## config.mk

```make
export PLATFORM = asap7
export DESIGN_NAME = dr_exponent_tx
export DESIGN_NICKNAME = d
export VERILOG_FILES = /design/src/rtl/dr_exponent_tx_pkg.sv /design/src/rtl/dr_exponent_tx_sync2.sv /design/src/rtl/dr_exponent_tx.sv
export SDC_FILE = /design/constraint.sdc
export NUM_CORES = 1
export LEC_CHECK = 0
export ABC_AREA = 1
export BUFFER_PORTS_ARGS = -buffer_cell BUFx2_ASAP7_75t_R
export CORE_ASPECT_RATIO = 0.5
export CORE_MARGIN = 1
export CORE_UTILIZATION = 50
export CORNER = TC
export CTS_BUF_LIST = BUFx8_ASAP7_75t_R
export DETAILED_ROUTE_END_ITERATION = 6
export PLACE_DENSITY = 0.69
export SYNTH_ARGS = -nofsm -noshare
export SYNTH_HDL_FRONTEND = slang
export SYNTH_SLANG_ARGS = --single-unit
```

## constraint.sdc

```tcl
# times in ps, capacitances in fF
create_clock -name clk -period 560 [get_ports clk]
set_input_delay 56 -clock clk [delete_from_list [all_inputs] [get_ports clk]]
set_output_delay 56 -clock clk [all_outputs]
set_load 5 [all_outputs]
```

## src/rtl/dr_exponent_tx_pkg.sv

```systemverilog
// Shared types for the asynchronous CORDIC exponent path: the dual-rail bit encoding
// and the state set of the synchronous-to-dual-rail transmitter.
package pa_AsyncCordic;

    localparam int EW = 7;

    typedef struct packed {
        logic data_1;
        logic data_0;
    } dual_rail_t;

    typedef enum logic [1:0] {
        IDLE = 2'd0,
        DATA = 2'd1,
        RTZ  = 2'd2,
        DONE = 2'd3
    } tx_state_e;

    function automatic dual_rail_t encode_bit(input logic b);
        dual_rail_t r;
        r.data_1 = b;
        r.data_0 = ~b;
        return r;
    endfunction

endpackage

```

## src/rtl/dr_exponent_tx_sync2.sv

```systemverilog
// Two-flop synchronizer bank for asynchronous handshake inputs.
module dr_sync2 #(
    parameter int W = 1
) (
    input  logic         clk,
    input  logic         rst,
    input  logic [W-1:0] d,
    output logic [W-1:0] q
);

    logic [W-1:0] meta_p0;
    logic [W-1:0] sync_p1;

    always_ff @(posedge clk) begin
        if (rst) begin
            meta_p0 <= '0;
            sync_p1 <= '0;
        end else begin
            meta_p0 <= d;
            sync_p1 <= meta_p0;
        end
    end

    assign q = sync_p1;

endmodule

```

## src/rtl/dr_exponent_tx.sv

```systemverilog
// Sends a binary exponent as a four-phase dual-rail token to an asynchronous
// zero-detector and returns its synchronized zero/non-zero verdict.
module dr_exponent_tx #(
    parameter int EW  = pa_AsyncCordic::EW,
    parameter int TMO = 255
) (
    input  logic                             clk,
    input  logic                             rst,
    input  logic                             in_valid,
    input  logic [EW:0]                      in_exp,
    output logic                             in_ready,
    output pa_AsyncCordic::dual_rail_t [EW:0] exponent,
    input  logic                             ack_i,
    input  pa_AsyncCordic::dual_rail_t       ctrl,
    output logic                             ctrl_ack,
    output logic                             res_valid,
    output logic                             res_zero,
    input  logic                             res_ready,
    output logic                             err
);

    import pa_AsyncCordic::*;

    localparam int WD_W = $clog2(TMO + 1);

    typedef dual_rail_t [EW:0] rails_t;

    function automatic rails_t to_dual_rail(input logic [EW:0] w);
        rails_t r;
        for (int i = 0; i <= EW; i++) begin
            r[i] = encode_bit(w[i]);
        end
        return r;
    endfunction

    tx_state_e   state;
    tx_state_e   state_nxt;
    logic [EW:0] exp_p0;
    logic [WD_W-1:0] wdog;
    logic        ack_s;
    logic        c1_s;
    logic        c0_s;
    logic        accept;
    logic        data_exit;
    logic        illegal;
    logic        rtz_done;
    logic        tmo_hit;

    dr_sync2 #(
        .W(3)
    ) u_sync (
        .clk (clk),
        .rst (rst),
        .d   ({ack_i, ctrl.data_1, ctrl.data_0}),
        .q   ({ack_s, c1_s, c0_s})
    );

    assign in_ready = (state == IDLE) && !res_valid && !rst;
    assign tmo_hit  = (wdog == WD_W'(TMO - 1));

    always_ff @(posedge clk) begin
        if (rst) begin
            state <= IDLE;
        end else begin
            state <= state_nxt;
        end
    end

    always_comb begin
        state_nxt = state;
        accept    = 1'b0;
        data_exit = 1'b0;
        illegal   = 1'b0;
        rtz_done  = 1'b0;
        case (state)
            IDLE: begin
                accept = in_valid && in_ready;
                if (accept) state_nxt = DATA;
            end
            DATA: begin
                // A both-rails-high verdict is a protocol violation but still ends the phase.
                illegal   = c1_s && c0_s;
                data_exit = illegal || (ack_s && (c1_s ^ c0_s));
                if (data_exit || tmo_hit) state_nxt = RTZ;
            end
            RTZ: begin
                rtz_done = !ack_s && !c1_s && !c0_s;
                if (rtz_done)     state_nxt = DONE;
                else if (tmo_hit) state_nxt = IDLE;
            end
            DONE:    state_nxt = IDLE;
            default: state_nxt = IDLE;
        endcase
    end

    // Captured word is data only; the FSM decides whether it is ever used.
    always_ff @(posedge clk) begin
        if (accept) exp_p0 <= in_exp;
    end

    always_ff @(posedge clk) begin
        if (rst) begin
            wdog <= '0;
        end else if ((state_nxt != state) || !((state == DATA) || (state == RTZ))) begin
            wdog <= '0;
        end else begin
            wdog <= wdog + WD_W'(1);
        end
    end

    always_ff @(posedge clk) begin
        if (rst) begin
            exponent  <= '0;
            ctrl_ack  <= 1'b0;
            res_valid <= 1'b0;
            res_zero  <= 1'b0;
            err       <= 1'b0;
        end else begin
            if (res_valid && res_ready) res_valid <= 1'b0;
            case (state)
                IDLE: begin
                    exponent <= '0;
                    ctrl_ack <= 1'b0;
                end
                DATA: begin
                    if (data_exit) begin
                        res_zero  <= c1_s && !c0_s;
                        res_valid <= 1'b1;
                        exponent  <= '0;
                        ctrl_ack  <= 1'b1;
                        if (illegal) err <= 1'b1;
                    end else if (tmo_hit) begin
                        err      <= 1'b1;
                        exponent <= '0;
                        ctrl_ack <= 1'b1;
                    end else begin
                        exponent <= to_dual_rail(exp_p0);
                    end
                end
                RTZ: begin
                    if (rtz_done) begin
                        ctrl_ack <= 1'b0;
                    end else if (tmo_hit) begin
                        err      <= 1'b1;
                        ctrl_ack <= 1'b0;
                    end
                end
                default: begin
                end
            endcase
        end
    end

endmodule

```

; ---- Word-level counts from Yosys, hierarchy flattened
; Index checks and enable logic that the tools add are counted.
; W data, S select, Z words.
[op_classes]
n_eq_ne = 9
muxes = 25
add_sub_neg = 1
bitwise_logic = 9
reduce_logical = 27
[op_table]
columns = operator, count
row1 = $mux W16, 2
row2 = $pmux W16 S2, 1
row3 = $mux W1, 15
row4 = $logic_and A1 B1 Y1, 9
row5 = $ne A3 B3 Y1 const B, 3
row6 = $add A8 B1 Y8 const B, 1
row7 = $eq A8 B8 Y1 const B, 1
row8 = $mux W2, 4
row9 = $not A1 Y1, 8
row10 = $pmux W2 S4, 1
row11 = $logic_not A1 Y1, 6
row12 = $reduce_and A3 Y1, 2
row13 = $eq A2 B2 Y1 const B, 2
row14 = $logic_or A1 B1 Y1, 4
row15 = $reduce_bool A2 Y1, 2
row16 = $pmux W1 S3, 1
row17 = $reduce_bool A3 Y1, 1
row18 = $eq A2 B1 Y1 const B, 1
row19 = $logic_not A2 Y1, 1
row20 = $ne A2 B2 Y1, 1
row21 = $ne A2 B2 Y1 const B, 1
row22 = $pmux W1 S2, 1
row23 = $reduce_and A2 Y1, 1
row24 = $reduce_or A2 Y1, 1
row25 = $xor A1 B1 Y1, 1
[totals]
reg_bits = 44

; ---- Depth between registers and ports, before layout
; Gate-level depths: netlist of run 1.
[depth]
ltp_word = 9
mapped_depth = 8

; ---- By module
; A second synthesis of run 1 with hierarchy kept.
[unflattened]
hier_cells = 235
area_unflattened_um2 = 31.012
[modules_own_cells]
columns = module, area_each_um2, cells_per_inst, instances
row1 = dr_exponent_tx, 27.862, 216, 1
row2 = dr_sync2, 3.149, 19, 1

; ---- Worst setup path before layout of run 1
; Ideal clock, no wire load.
[synth_timing]
path_kind = register -> register
from = register wdog[0]
to = register ctrl_ack
arrival_time_ps = 217.6
period_less_slack_ps = 239.1
path_stages_with_launch = 9
t_required_ps = 538.5
slack_ps = 320.9
cell_sequence = DFFHQNx1 INVx2 NOR2x1 NAND2x1 OAI21x1 BUFx3 NOR2x2 OAI21x1 AOI21x1
[synth_between]
elab_chain_len = 3
[synth_lines]
columns = element, line_no
row1 = from (decl), dr_exponent_tx.sv:39  ; logic [WD_W-1:0] wdog;
row2 = from (signal assigned), dr_exponent_tx.sv:107  ; wdog <= wdog + WD_W'(1);
row3 = $eq A8 B8 Y1 (*), dr_exponent_tx.sv:59  ; assign tmo_hit = (wdog == WD_W'(TMO - 1));
row4 = $ne A3 B3 Y1 (no source line), -
row5 = $reduce_and A3 Y1 (no source line) (*), -
row6 = to (signal assigned), dr_exponent_tx.sv:114  ; ctrl_ack <= 1'b0;
row7 = to (signal assigned), dr_exponent_tx.sv:123  ; ctrl_ack <= 1'b0;
row8 = to (signal assigned), dr_exponent_tx.sv:130  ; ctrl_ack <= 1'b1;
row9 = to (decl), dr_exponent_tx.sv:15  ; output logic ctrl_ack,
; Every way passes the cells marked *; elsewhere a longest branch is shown, timed or not.
; A chain may end at the register's enable or synchronous reset.

; ---- Worst setup path after layout of run 1
[layout_timing]
from = register wdog[2]
to = register wdog[0]
[layout_between]
elab_chain_len = 7
[layout_lines]
columns = element, line_no
row1 = $eq A8 B8 Y1 (*), dr_exponent_tx.sv:59
row2 = $mux W2 / $logic_or A1 B1 Y1 (equally long branches), "dr_exponent_tx.sv:89, dr_exponent_tx.sv:84"
row3 = "$mux W2, on equally long branches", "dr_exponent_tx.sv:88, dr_exponent_tx.sv:84"
row4 = $pmux W2 S4 (*), dr_exponent_tx.sv:75  ; case (state)
row5 = $ne A2 B2 Y1 (*), dr_exponent_tx.sv:104  ; end else if ((state_nxt != state) || !((state == DATA) || (state == RTZ))) begin
row6 = $logic_or A1 B1 Y1 (*), dr_exponent_tx.sv:104
row7 = $reduce_or A2 Y1 (no source line) (*), -
; Marked as above.

==> results of run 1 <==
==> routing by layer <==
layer	up-vias	GRT usage	wire (um)
M1	749	-	-
M2	953	0.128	181
M3	77	0.118	220
M4	33	0.0324	35
M5	0	0.0255	25
M6	0	0	0
M7	-	0	0
==> power by group through the flow <==
stage / sequential (mW) / clock, mW / combinational (mW)
after floorplan: 0.110 / 0 / 0.0262
after CTS: 0.108 / 0.0623 / 0.0299
after global routing: 0.108 / 0.0650 / 0.0310
final: 0.107 / 0.0616 / 0.0297
after global placement: 0.111 / 0 / 0.0295
after detailed placement: 0.111 / 0 / 0.0299
==> final cells by class <==
cell class / count / area, um^2
inverter: 31 / 1.50
multi-input combinational: 136 / 14.3
tap: 38 / 1.11
sequential: 44 / 12.8
clock inverter: 2 / 0.102
timing repair buffer: 35 / 2.55
fill: 309 / 22.4
clock buffer: 5 / 0.875
==> sequential cells by signal, indices dropped and copies added, names as in the netlist <==
register / cells
wdog: 8
ctrl_ack: 1
res_valid: 1
state: 2
err: 1
u_sync.q: 3
u_sync.meta_p0: 3
res_zero: 1
exponent: 16
exp_p0: 8
==> per-stage QoR <==
stage | total power, mW | utilization | hold WS, ps | cells
after floorplan | 0.136 | - | 48.0 | 219
after global placement | 0.140 | 0.581 | 48.9 | 284
after detailed placement | 0.140 | 0.581 | 49.2 | 284
after CTS | 0.200 | 0.598 | 27.0 | 291
after global routing | 0.204 | 0.598 | 25.9 | 291
final | 0.199 | 0.598 | 27.2 | 291
==> worst max-delay path by stage <==
stage	cells past startpoint	endpoint	start
after floorplan	8	ctrl_ack$_SDFFE_PP0P_	wdog[0]$_SDFF_PP0_
after global placement	6	exp_p0[5]$_DFFE_PP_	rst
after detailed placement	6	exp_p0[4]$_DFFE_PP_	rst
after CTS	6	wdog[0]$_SDFF_PP0_	wdog[2]$_SDFF_PP0_
after global routing	6	wdog[0]$_SDFF_PP0_	wdog[2]$_SDFF_PP0_
final	6	wdog[0]$_SDFF_PP0_	wdog[2]$_SDFF_PP0_
==> kinds of logic (layout without fill, tap and decap cells) <==
family / count (synthesis) / in the layout / synth area share
and+or+nand+nor: 89 / 89 / 0.292
DFF: 44 / 44 / 0.433
AOI/OAI and AO/OA: 40 / 40 / 0.154
buffers and inverters: 39 / 73 / 0.0841
xor gates and xnor gates: 6 / 6 / 0.0324
adders and majority gates: 1 / 1 / 0.00442
==> layout by cell type (no fill, tap or decap) <==
master / count
AND2x2: 3
XOR2x2: 2
MAJx2: 1
OR3x1: 9
NAND2x1: 46
BUFx8: 5
AOI211x1: 1
NOR2x2: 2
NAND2x2: 1
AND4x2: 1
NOR2x1: 15
INVx1: 28
INVx2: 4
OAI21x1: 7
XNOR2x2: 4
OA21x2: 10
NOR3x1: 8
OA211x2: 1
DFFHQNx1: 44
INVx8: 1
NAND3x1: 1
OR2x2: 2
AOI21x1: 21
BUFx2: 35
AND4x1: 1
==> results.cfg, run 1 <==
[floorplan]
core_area_um2 = 55.7
start_util = 0.533
die_width_um = 12.9
die_area_um2 = 96.0
dieHeight_um = 7.45
ios = 36
rows = 19

[timing]
hold_viol = 0
maxClockFrequency_mhz = 3410
finalSetupTns_ps = 0
drv_slew = 0
maxSlewHeadroom = 0.449
worst_pin_slew_ps = 176
skew_ps = 2.27
fin_crit_sh = 0.523
post-route-min-period_ps = 293
setup_violations = 0
post-route-worst-setup-slack_ps = 267
grt_setup_unrepaired = false

[placed_design]
dpl-instance-area_um2 = 32.3
portBuffers = 35
dpl.hpwl_um = 342
globalplace.congestion = 0.513
pre_cts_slack_ps = 263

[yosys]
synthCells = 219
synth.distinct_cells = 26
avgSynthCellArea_um2 = 0.135
seq_area_frac_synth = 0.433
async_reset_ff_frac = 0
synth_top_flop_cell = DFFHQNx1
synth_top_cells_by_area = DFFHQNx1, NAND2x1, AOI21x1
ys_ff_latch = 44
synth_top_area_frac = 0.433
ys_top_cells_by_count = NAND2x1, DFFHQNx1, INVx1
yosys.area.top_type = DFFHQNx1
syn_nets = 234
synth_area_um2 = 29.7
yosysWarnings = 1
synth_most_common_cell = NAND2x1

[routing]
totalWireLength_um = 461
route.detailed.drc = 0
vias = 1812
ant_nets = 0
drt_iter0_markers = 36
routedWlPerCell_um = 1.58
via_per_inst = 6.23
drt_pass1_iterations = 2

[pwr]
comb_power_share = 0.149
powerDensity_nw_per_um2 = 5970
p_sw_frac = 0.267
switchingPower_mw = 0.0530
p_leak_nw = 28.2
peakVddDrop_mv = 2.77
p_int_mw = 0.146
p_clk_frac = 0.310
seqPwrFrac = 0.541

[cells_and_area]
fin_nets = 268
areaGrowthSynthToFinish_pct = 12.3
antenna_cells = 0
finalInstanceArea_um2 = 33.3
drive_gt1_frac = 0.285

[clock_network]
hold_buffers = 0
cts_tree = done
clock_latency_ps = 48
cts_setup_buffers = 0
cts_buffers = 5
clkSlewWorstSetupHoldPaths_ps = 16
htreeDepth = 2
clk_path_buf_depth = 2
cts_sinks = 44
cts.repair.resized = 0
clock_tree.root_cell = BUFx8

[worst_hold_path]
min_from = ctrl[1]
holdPathStages = 2
hold_path.class = in2reg
whs_endpoint = u_sync.meta_p0[1]$_SDFF_PP0_

[setup_path]
regToRegEndpoint = wdog[0]$_SDFF_PP0_
crit_buf_inv = 1
start_kind = flip-flop
critical_path_class = reg2reg
path_delay_family = compound AO/OA/AOI/OAI gates
timing.reg2reg.setup_slack_ps = 267
cp_max_fo = 11
rr_worst_depth = 6
slowest_stage = DFFHQNx1
r2r_start = wdog[2]$_SDFF_PP0_
cp_cell_sequence = NOR2x1 > NAND2x1 > OAI21x1 > INVx1 > AOI21x1 > NOR3x1
crit_path_max_incr_delay_ps = 63
critPathRequiredTime_ps = 601
crit_arrival_ps = 334
worstSetupEndpointType = flip-flop

[global_route]
grt_first_pass_wirelength_um = 760
grt_pass1_vias = 1771
grt_max_degree = 26
grtUsageTotal = 0.0618
overflow = 0

[job]
max_cap_viol_count = 0

[outcome]
status = finished clean
(Power assumes the default switching activity.)
==> inputs of run 2 (changes only) <==
==> constraint.sdc (replaced) <==
# times in ps, capacitances in fF
create_clock -name clk -period 305 [get_ports clk]
set_input_delay 30.5 -clock clk [delete_from_list [all_inputs] [get_ports clk]]
set_output_delay 30.5 -clock clk [all_outputs]
set_load 5 [all_outputs]
==> run 2 against run 1 <==
Effect of this change:
- utilization is 0.47 points higher
- sequential power is 84% higher
- die area is the same
- power increased by 83%
- clock skew fell by 0.084 ps
- hold slack worse by 25 ps
- register-to-register slack got worse by 220 ps
- largest cell class unchanged
- via count decreased by 0.39%
- non-clock buffer count is 3 higher
- flip-flop and latch count did not move
==> results.cfg, run 2 (same netlist as run 1, synthesis figures left out) <==
[outcome]
status = finished clean

[clock_network]
cts_tree = done
cts_buffers = 5
hold_buffers = 0
cts.repair.resized = 0
clk_path_buf_depth = 2
clock_tree.root_cell = BUFx8
cts_setup_buffers = 0
clock_latency_ps = 48
cts_sinks = 44
clkSlewWorstSetupHoldPaths_ps = 16
htreeDepth = 2

[cells_and_area]
final_util = 0.603
finalNonFillerCells = 294
areaGrowthSynthToFinish_pct = 13.2
reg_top3 = exponent (16), exp_p0 (8), wdog (8)
n_fill_cell = 316
antenna_cells = 0
mostFrequentLayoutCells = NAND2x1, DFFHQNx1, BUFx2
regMostFlops = exponent
drive_gt1_frac = 0.293
fin_nets = 271
largest_register_ffs = 16
multiInputGateArea_um2 = 14.3
finalInstanceArea_um2 = 33.6
layout_commonest_cell = NAND2x1
register_area_um2 = 12.8

[routing]
vias = 1805
route.detailed.drc = 0
drt_pass1_iterations = 2
routedWlPerCell_um = 1.53
drt_iter0_markers = 14
via_per_inst = 6.14
ant_nets = 0
totalWireLength_um = 450

[floorplan]
start_util = 0.533
die_width_um = 12.9
die_area_um2 = 96.0
core_area_um2 = 55.7
dieHeight_um = 7.45
ios = 36
rows = 19

[pwr]
p_leak_nw = 28.7
seqPwrFrac = 0.543
switchingPower_mw = 0.0957
powerDensity_nw_per_um2 = 10800
p_clk_frac = 0.308
p_int_mw = 0.268
peakVddDrop_mv = 5.03
comb_power_share = 0.150
p_sw_frac = 0.263
power.total_mw = 0.364

[timing]
post-route-worst-setup-slack_ps = 51.3
whs_ps = 2.10
maxClockFrequency_mhz = 3940
setup_violations = 0
fin_crit_sh = 0.832
grt_setup_unrepaired = false
hold_viol = 0
worst_pin_slew_ps = 111
skew_ps = 2.18
post-route-min-period_ps = 254
finalSetupTns_ps = 0
drv_slew = 0
maxSlewHeadroom = 0.653

[setup_path]
worstSetupEndpointType = flip-flop
critical_path_class = reg2reg
critPathRequiredTime_ps = 344
start_kind = flip-flop
crit_arrival_ps = 293
cp_max_fo = 8

[global_route]
grt_first_pass_wirelength_um = 760
grt_pass1_vias = 1797
overflow = 0
grt_max_degree = 25
grtUsageTotal = 0.0608

[job]
max_cap_viol_count = 0

[placed_design]
pre_cts_slack_ps = 55.0
portBuffers = 35
globalplace.congestion = 0.508
dpl-instance-area_um2 = 32.6
dpl.hpwl_um = 331
post-place-cells = 287

[worst_hold_path]
hold_path.class = in2reg
## run 2: cell count changes in the layout (fill, tap and decap cells not counted), sizes merged
cell	before	now
BUF	40	43
## run 2: critical path, stage by stage, from the launching register on
cell	delay (ps)
DFFHQNx1	65
INVx1	24
NOR2x1	27
NAND2x1	30
NAND2x1	16
OAI21x1	54
NOR3x1	26
## run 2: area by class of cell
cell class,count,share of cell area
Tap cell,38,0.0330
Timing Repair Buffer,38,0.0838
Inverter,31,0.0447
Sequential cell,44,0.382
Clock buffer,5,0.0261
Clock inverter,2,0.00304
Multi-Input combinational cell,136,0.427
## run 2: power groups by stage
stage | Sequential (mW) | Clock (mW) | Combinational, mW
after floorplan | 0.202 | 0 | 0.0480
final | 0.197 | 0.112 | 0.0545
after detailed placement | 0.203 | 0 | 0.0549
after global placement | 0.203 | 0 | 0.0547
after global routing | 0.198 | 0.119 | 0.0571
after CTS | 0.197 | 0.114 | 0.0551
## run 2: path summary, 6_finish.rpt
kind | start | to | slack (ps) | cells after the start
setup / recovery | state[0]$_SDFF_PP0_ | wdog[7]$_SDFF_PP0_ | 51 | 6
hold / removal | ctrl[0] | u_sync.meta_p0[0]$_SDFF_PP0_ | 2 | 2
setup reg to reg | state[0]$_SDFF_PP0_ | wdog[7]$_SDFF_PP0_ | 51 | 6
hold reg to reg | u_sync.meta_p0[1]$_SDFF_PP0_ | u_sync.q[1]$_SDFF_PP0_ | 50 | 1
## run 2: routing by layer
layer | wire length [um] | GRT usage | vias up
M7 | 0 | 0 | -
M4 | 28 | 0.0283 | 29
M5 | 22 | 0.0242 | 0
M6 | 0 | 0 | 0
M1 | - | - | 755
M2 | 189 | 0.135 | 936
M3 | 210 | 0.112 | 85
==> inputs of run 3 (changes only) <==
--- a/config.mk
+++ b/config.mk
@@ -13,7 +13,7 @@
 export CORNER = TC
 export CTS_BUF_LIST = BUFx8_ASAP7_75t_R
 export DETAILED_ROUTE_END_ITERATION = 6
-export PLACE_DENSITY = 0.69
+export PLACE_DENSITY = 0.72
 export SYNTH_ARGS = -nofsm -noshare
 export SYNTH_HDL_FRONTEND = slang
 export SYNTH_SLANG_ARGS = --single-unit
==> constraint.sdc (replaced) <==
# times in ps, capacitances in fF
create_clock -name clk -period 220 [get_ports clk]
set_input_delay 22 -clock clk [delete_from_list [all_inputs] [get_ports clk]]
set_output_delay 22 -clock clk [all_outputs]
set_load 5 [all_outputs]
==> run 3 against run 2 <==
Effect of this change:
- sequential power up 39%
- worst setup slack worse by 52 ps
- critical path depth up 3
- clock power up 56%
- final cell count up 13%
- first-iteration DRC count down 36%
- largest cell class unchanged
- sequential share of layout area down 3.9 points
- the flow now finishes with violations (setup timing)
==> results.cfg, run 3 (same netlist as run 1, synthesis figures left out) <==
[timing]
fin_crit_sh = 1.00
grt_setup_unrepaired = true
post-route-worst-setup-slack_ps = -0.584
worst_pin_slew_ps = 110
maxClockFrequency_mhz = 4530
setup_violations = 4
drv_slew = 0
skew_ps = 2.12
hold_viol = 0
post-route-min-period_ps = 221
maxSlewHeadroom = 0.658

[clock_network]
clock_tree.root_cell = BUFx8
cts_buffers = 5
cts_sinks = 44
clkSlewWorstSetupHoldPaths_ps = 17
clk_path_buf_depth = 2
htreeDepth = 2
clock_latency_ps = 48
cts_tree = done

[setup_path]
crit_path_max_incr_delay_ps = 58
slowest_stage = DFFHQNx1
worstSetupEndpointType = flip-flop
critical_path_class = reg2reg
start_kind = flip-flop
path_delay_family = buffers and inverters
critPathRequiredTime_ps = 256
cp_cell_sequence = INVx2 > NOR2x1 > NAND2x1 > BUFx3 > OAI21x1 > NAND2x1 > OAI21x1 > BUFx6f > NOR3x1
crit_arrival_ps = 256
crit_buf_inv = 3
cp_max_fo = 8

[floorplan]
die_area_um2 = 96.0
ios = 36
dieHeight_um = 7.45
start_util = 0.533
die_width_um = 12.9
rows = 19
core_area_um2 = 55.7

[pwr]
p_leak_nw = 35.5
peakVddDrop_mv = 6.28
power.total_mw = 0.540
powerDensity_nw_per_um2 = 14500

[cells_and_area]
register_area_um2 = 12.8
largest_register_ffs = 16
mostFrequentLayoutCells = BUFx2, NAND2x1, DFFHQNx1
reg_top3 = exponent (16), exp_p0 (8), wdog (8)
antenna_cells = 0
n_fill_cell = 308
drive_gt1_frac = 0.393
regMostFlops = exponent
finalInstanceArea_um2 = 37.3
layout_commonest_cell = BUFx2
areaGrowthSynthToFinish_pct = 25.9
fin_nets = 309
multiInputGateArea_um2 = 14.4

[routing]
via_per_inst = 5.93
vias = 1974
drt_pass1_iterations = 3
drt_iter0_markers = 9
totalWireLength_um = 471
route.detailed.drc = 0
routedWlPerCell_um = 1.41
ant_nets = 0

[global_route]
grt_max_degree = 25
grt_pass1_vias = 1917
grtUsageTotal = 0.0629
overflow = 0
grt_first_pass_wirelength_um = 793

[worst_hold_path]
hold_path.class = in2reg

[outcome]
violations = setup timing
status = finished with violations

[placed_design]
dpl.hpwl_um = 344
globalplace.congestion = 0.505
dpl-instance-area_um2 = 34.1
portBuffers = 35

[job]
max_cap_viol_count = 0
==> run 3: cell types whose count changed in the layout (fill, tap and decap cells not counted), moves of 2 or more <==
| cell | delta |
|---|---|
| INVx4 | +2 |
| NAND2x2 | +2 |
| BUFx6f | +4 |
| NAND2x1 | -2 |
| BUFx2 | +10 |
| INVx2 | -3 |
| BUFx3 | +24 |
==> run 3: report_power, final <==
part / leakage [nW] / internal [mW] / switching [mW] / total [mW]
Sequential: 9.77 / 0.260 / 0.0134 / 0.274
Combinational: 24.2 / 0.0426 / 0.0485 / 0.0911
Clock: 1.56 / 0.0957 / 0.0796 / 0.175
==> run 3: repair_timing <==
action | in CTS | in global routing
endpoints found under the hold margin | 11 | 0
resized for setup | 0 | 3
pin swaps | 4 | 14
cloned | 0 | 0
setup endpoints to repair | 18 | 27
hold buffers | 11 | 0
setup buffers | 3 | 9
==> run 3: final cells by class <==
cell class	count	share of cell area
flip-flops and latches	44	0.344
inverters	31	0.0414
clock buffers	6	0.0281
repair buffers	76	0.167
multi-input cells	136	0.387
well taps	38	0.0297
clock inverters	2	0.00351
==> run 3: per-stage QoR <==
stage | util | hold WS, ps | setup TNS (ps) | instances | setup WS, ps
3_3_place_gp | 0.612 | 45.9 | -55.9 | 302 | -10.3
6_report | 0.671 | 0.382 | -1.37 | 333 | -0.584
5_1_grt | 0.671 | 0.317 | -102 | 333 | -6.90
4_1_cts | 0.654 | 0.406 | 0 | 324 | 0.354
3_5_place_dp | 0.612 | 46.2 | -131 | 302 | -16.4
2_1_floorplan | - | 29.0 | -191 | 219 | -15.0
==> run 3: path summary, 6_finish.rpt <==
| check | end | slack (ps) | cells past startpoint | start |
|---|---|---|---|---|
| worst max register to register | wdog[3]$_SDFF_PP0_ | -0.6 | 9 | wdog[0]$_SDFF_PP0_ |
| worst min register to register | u_sync.q[1]$_SDFF_PP0_ | 50 | 1 | u_sync.meta_p0[1]$_SDFF_PP0_ |
| worst max-delay path | wdog[3]$_SDFF_PP0_ | -0.6 | 9 | wdog[0]$_SDFF_PP0_ |
| worst min-delay path | res_valid$_SDFF_PP0_ | 0.4 | 3 | res_ready |
==> run 3: tightest hold or removal path, stage by stage <==
cell and delay, ps:
BUFx2 13, OR2x2 18, AOI21x1 9
==> run 3: per-layer routing <==
metal | vias up | routed length (um) | track usage
M7 | - | 0 | 0
M6 | 0 | 0 | 0
M5 | 0 | 26 | 0.0298
M4 | 32 | 28 | 0.0254
M3 | 71 | 234 | 0.127
M2 | 1039 | 181 | 0.125
M1 | 832 | - | -
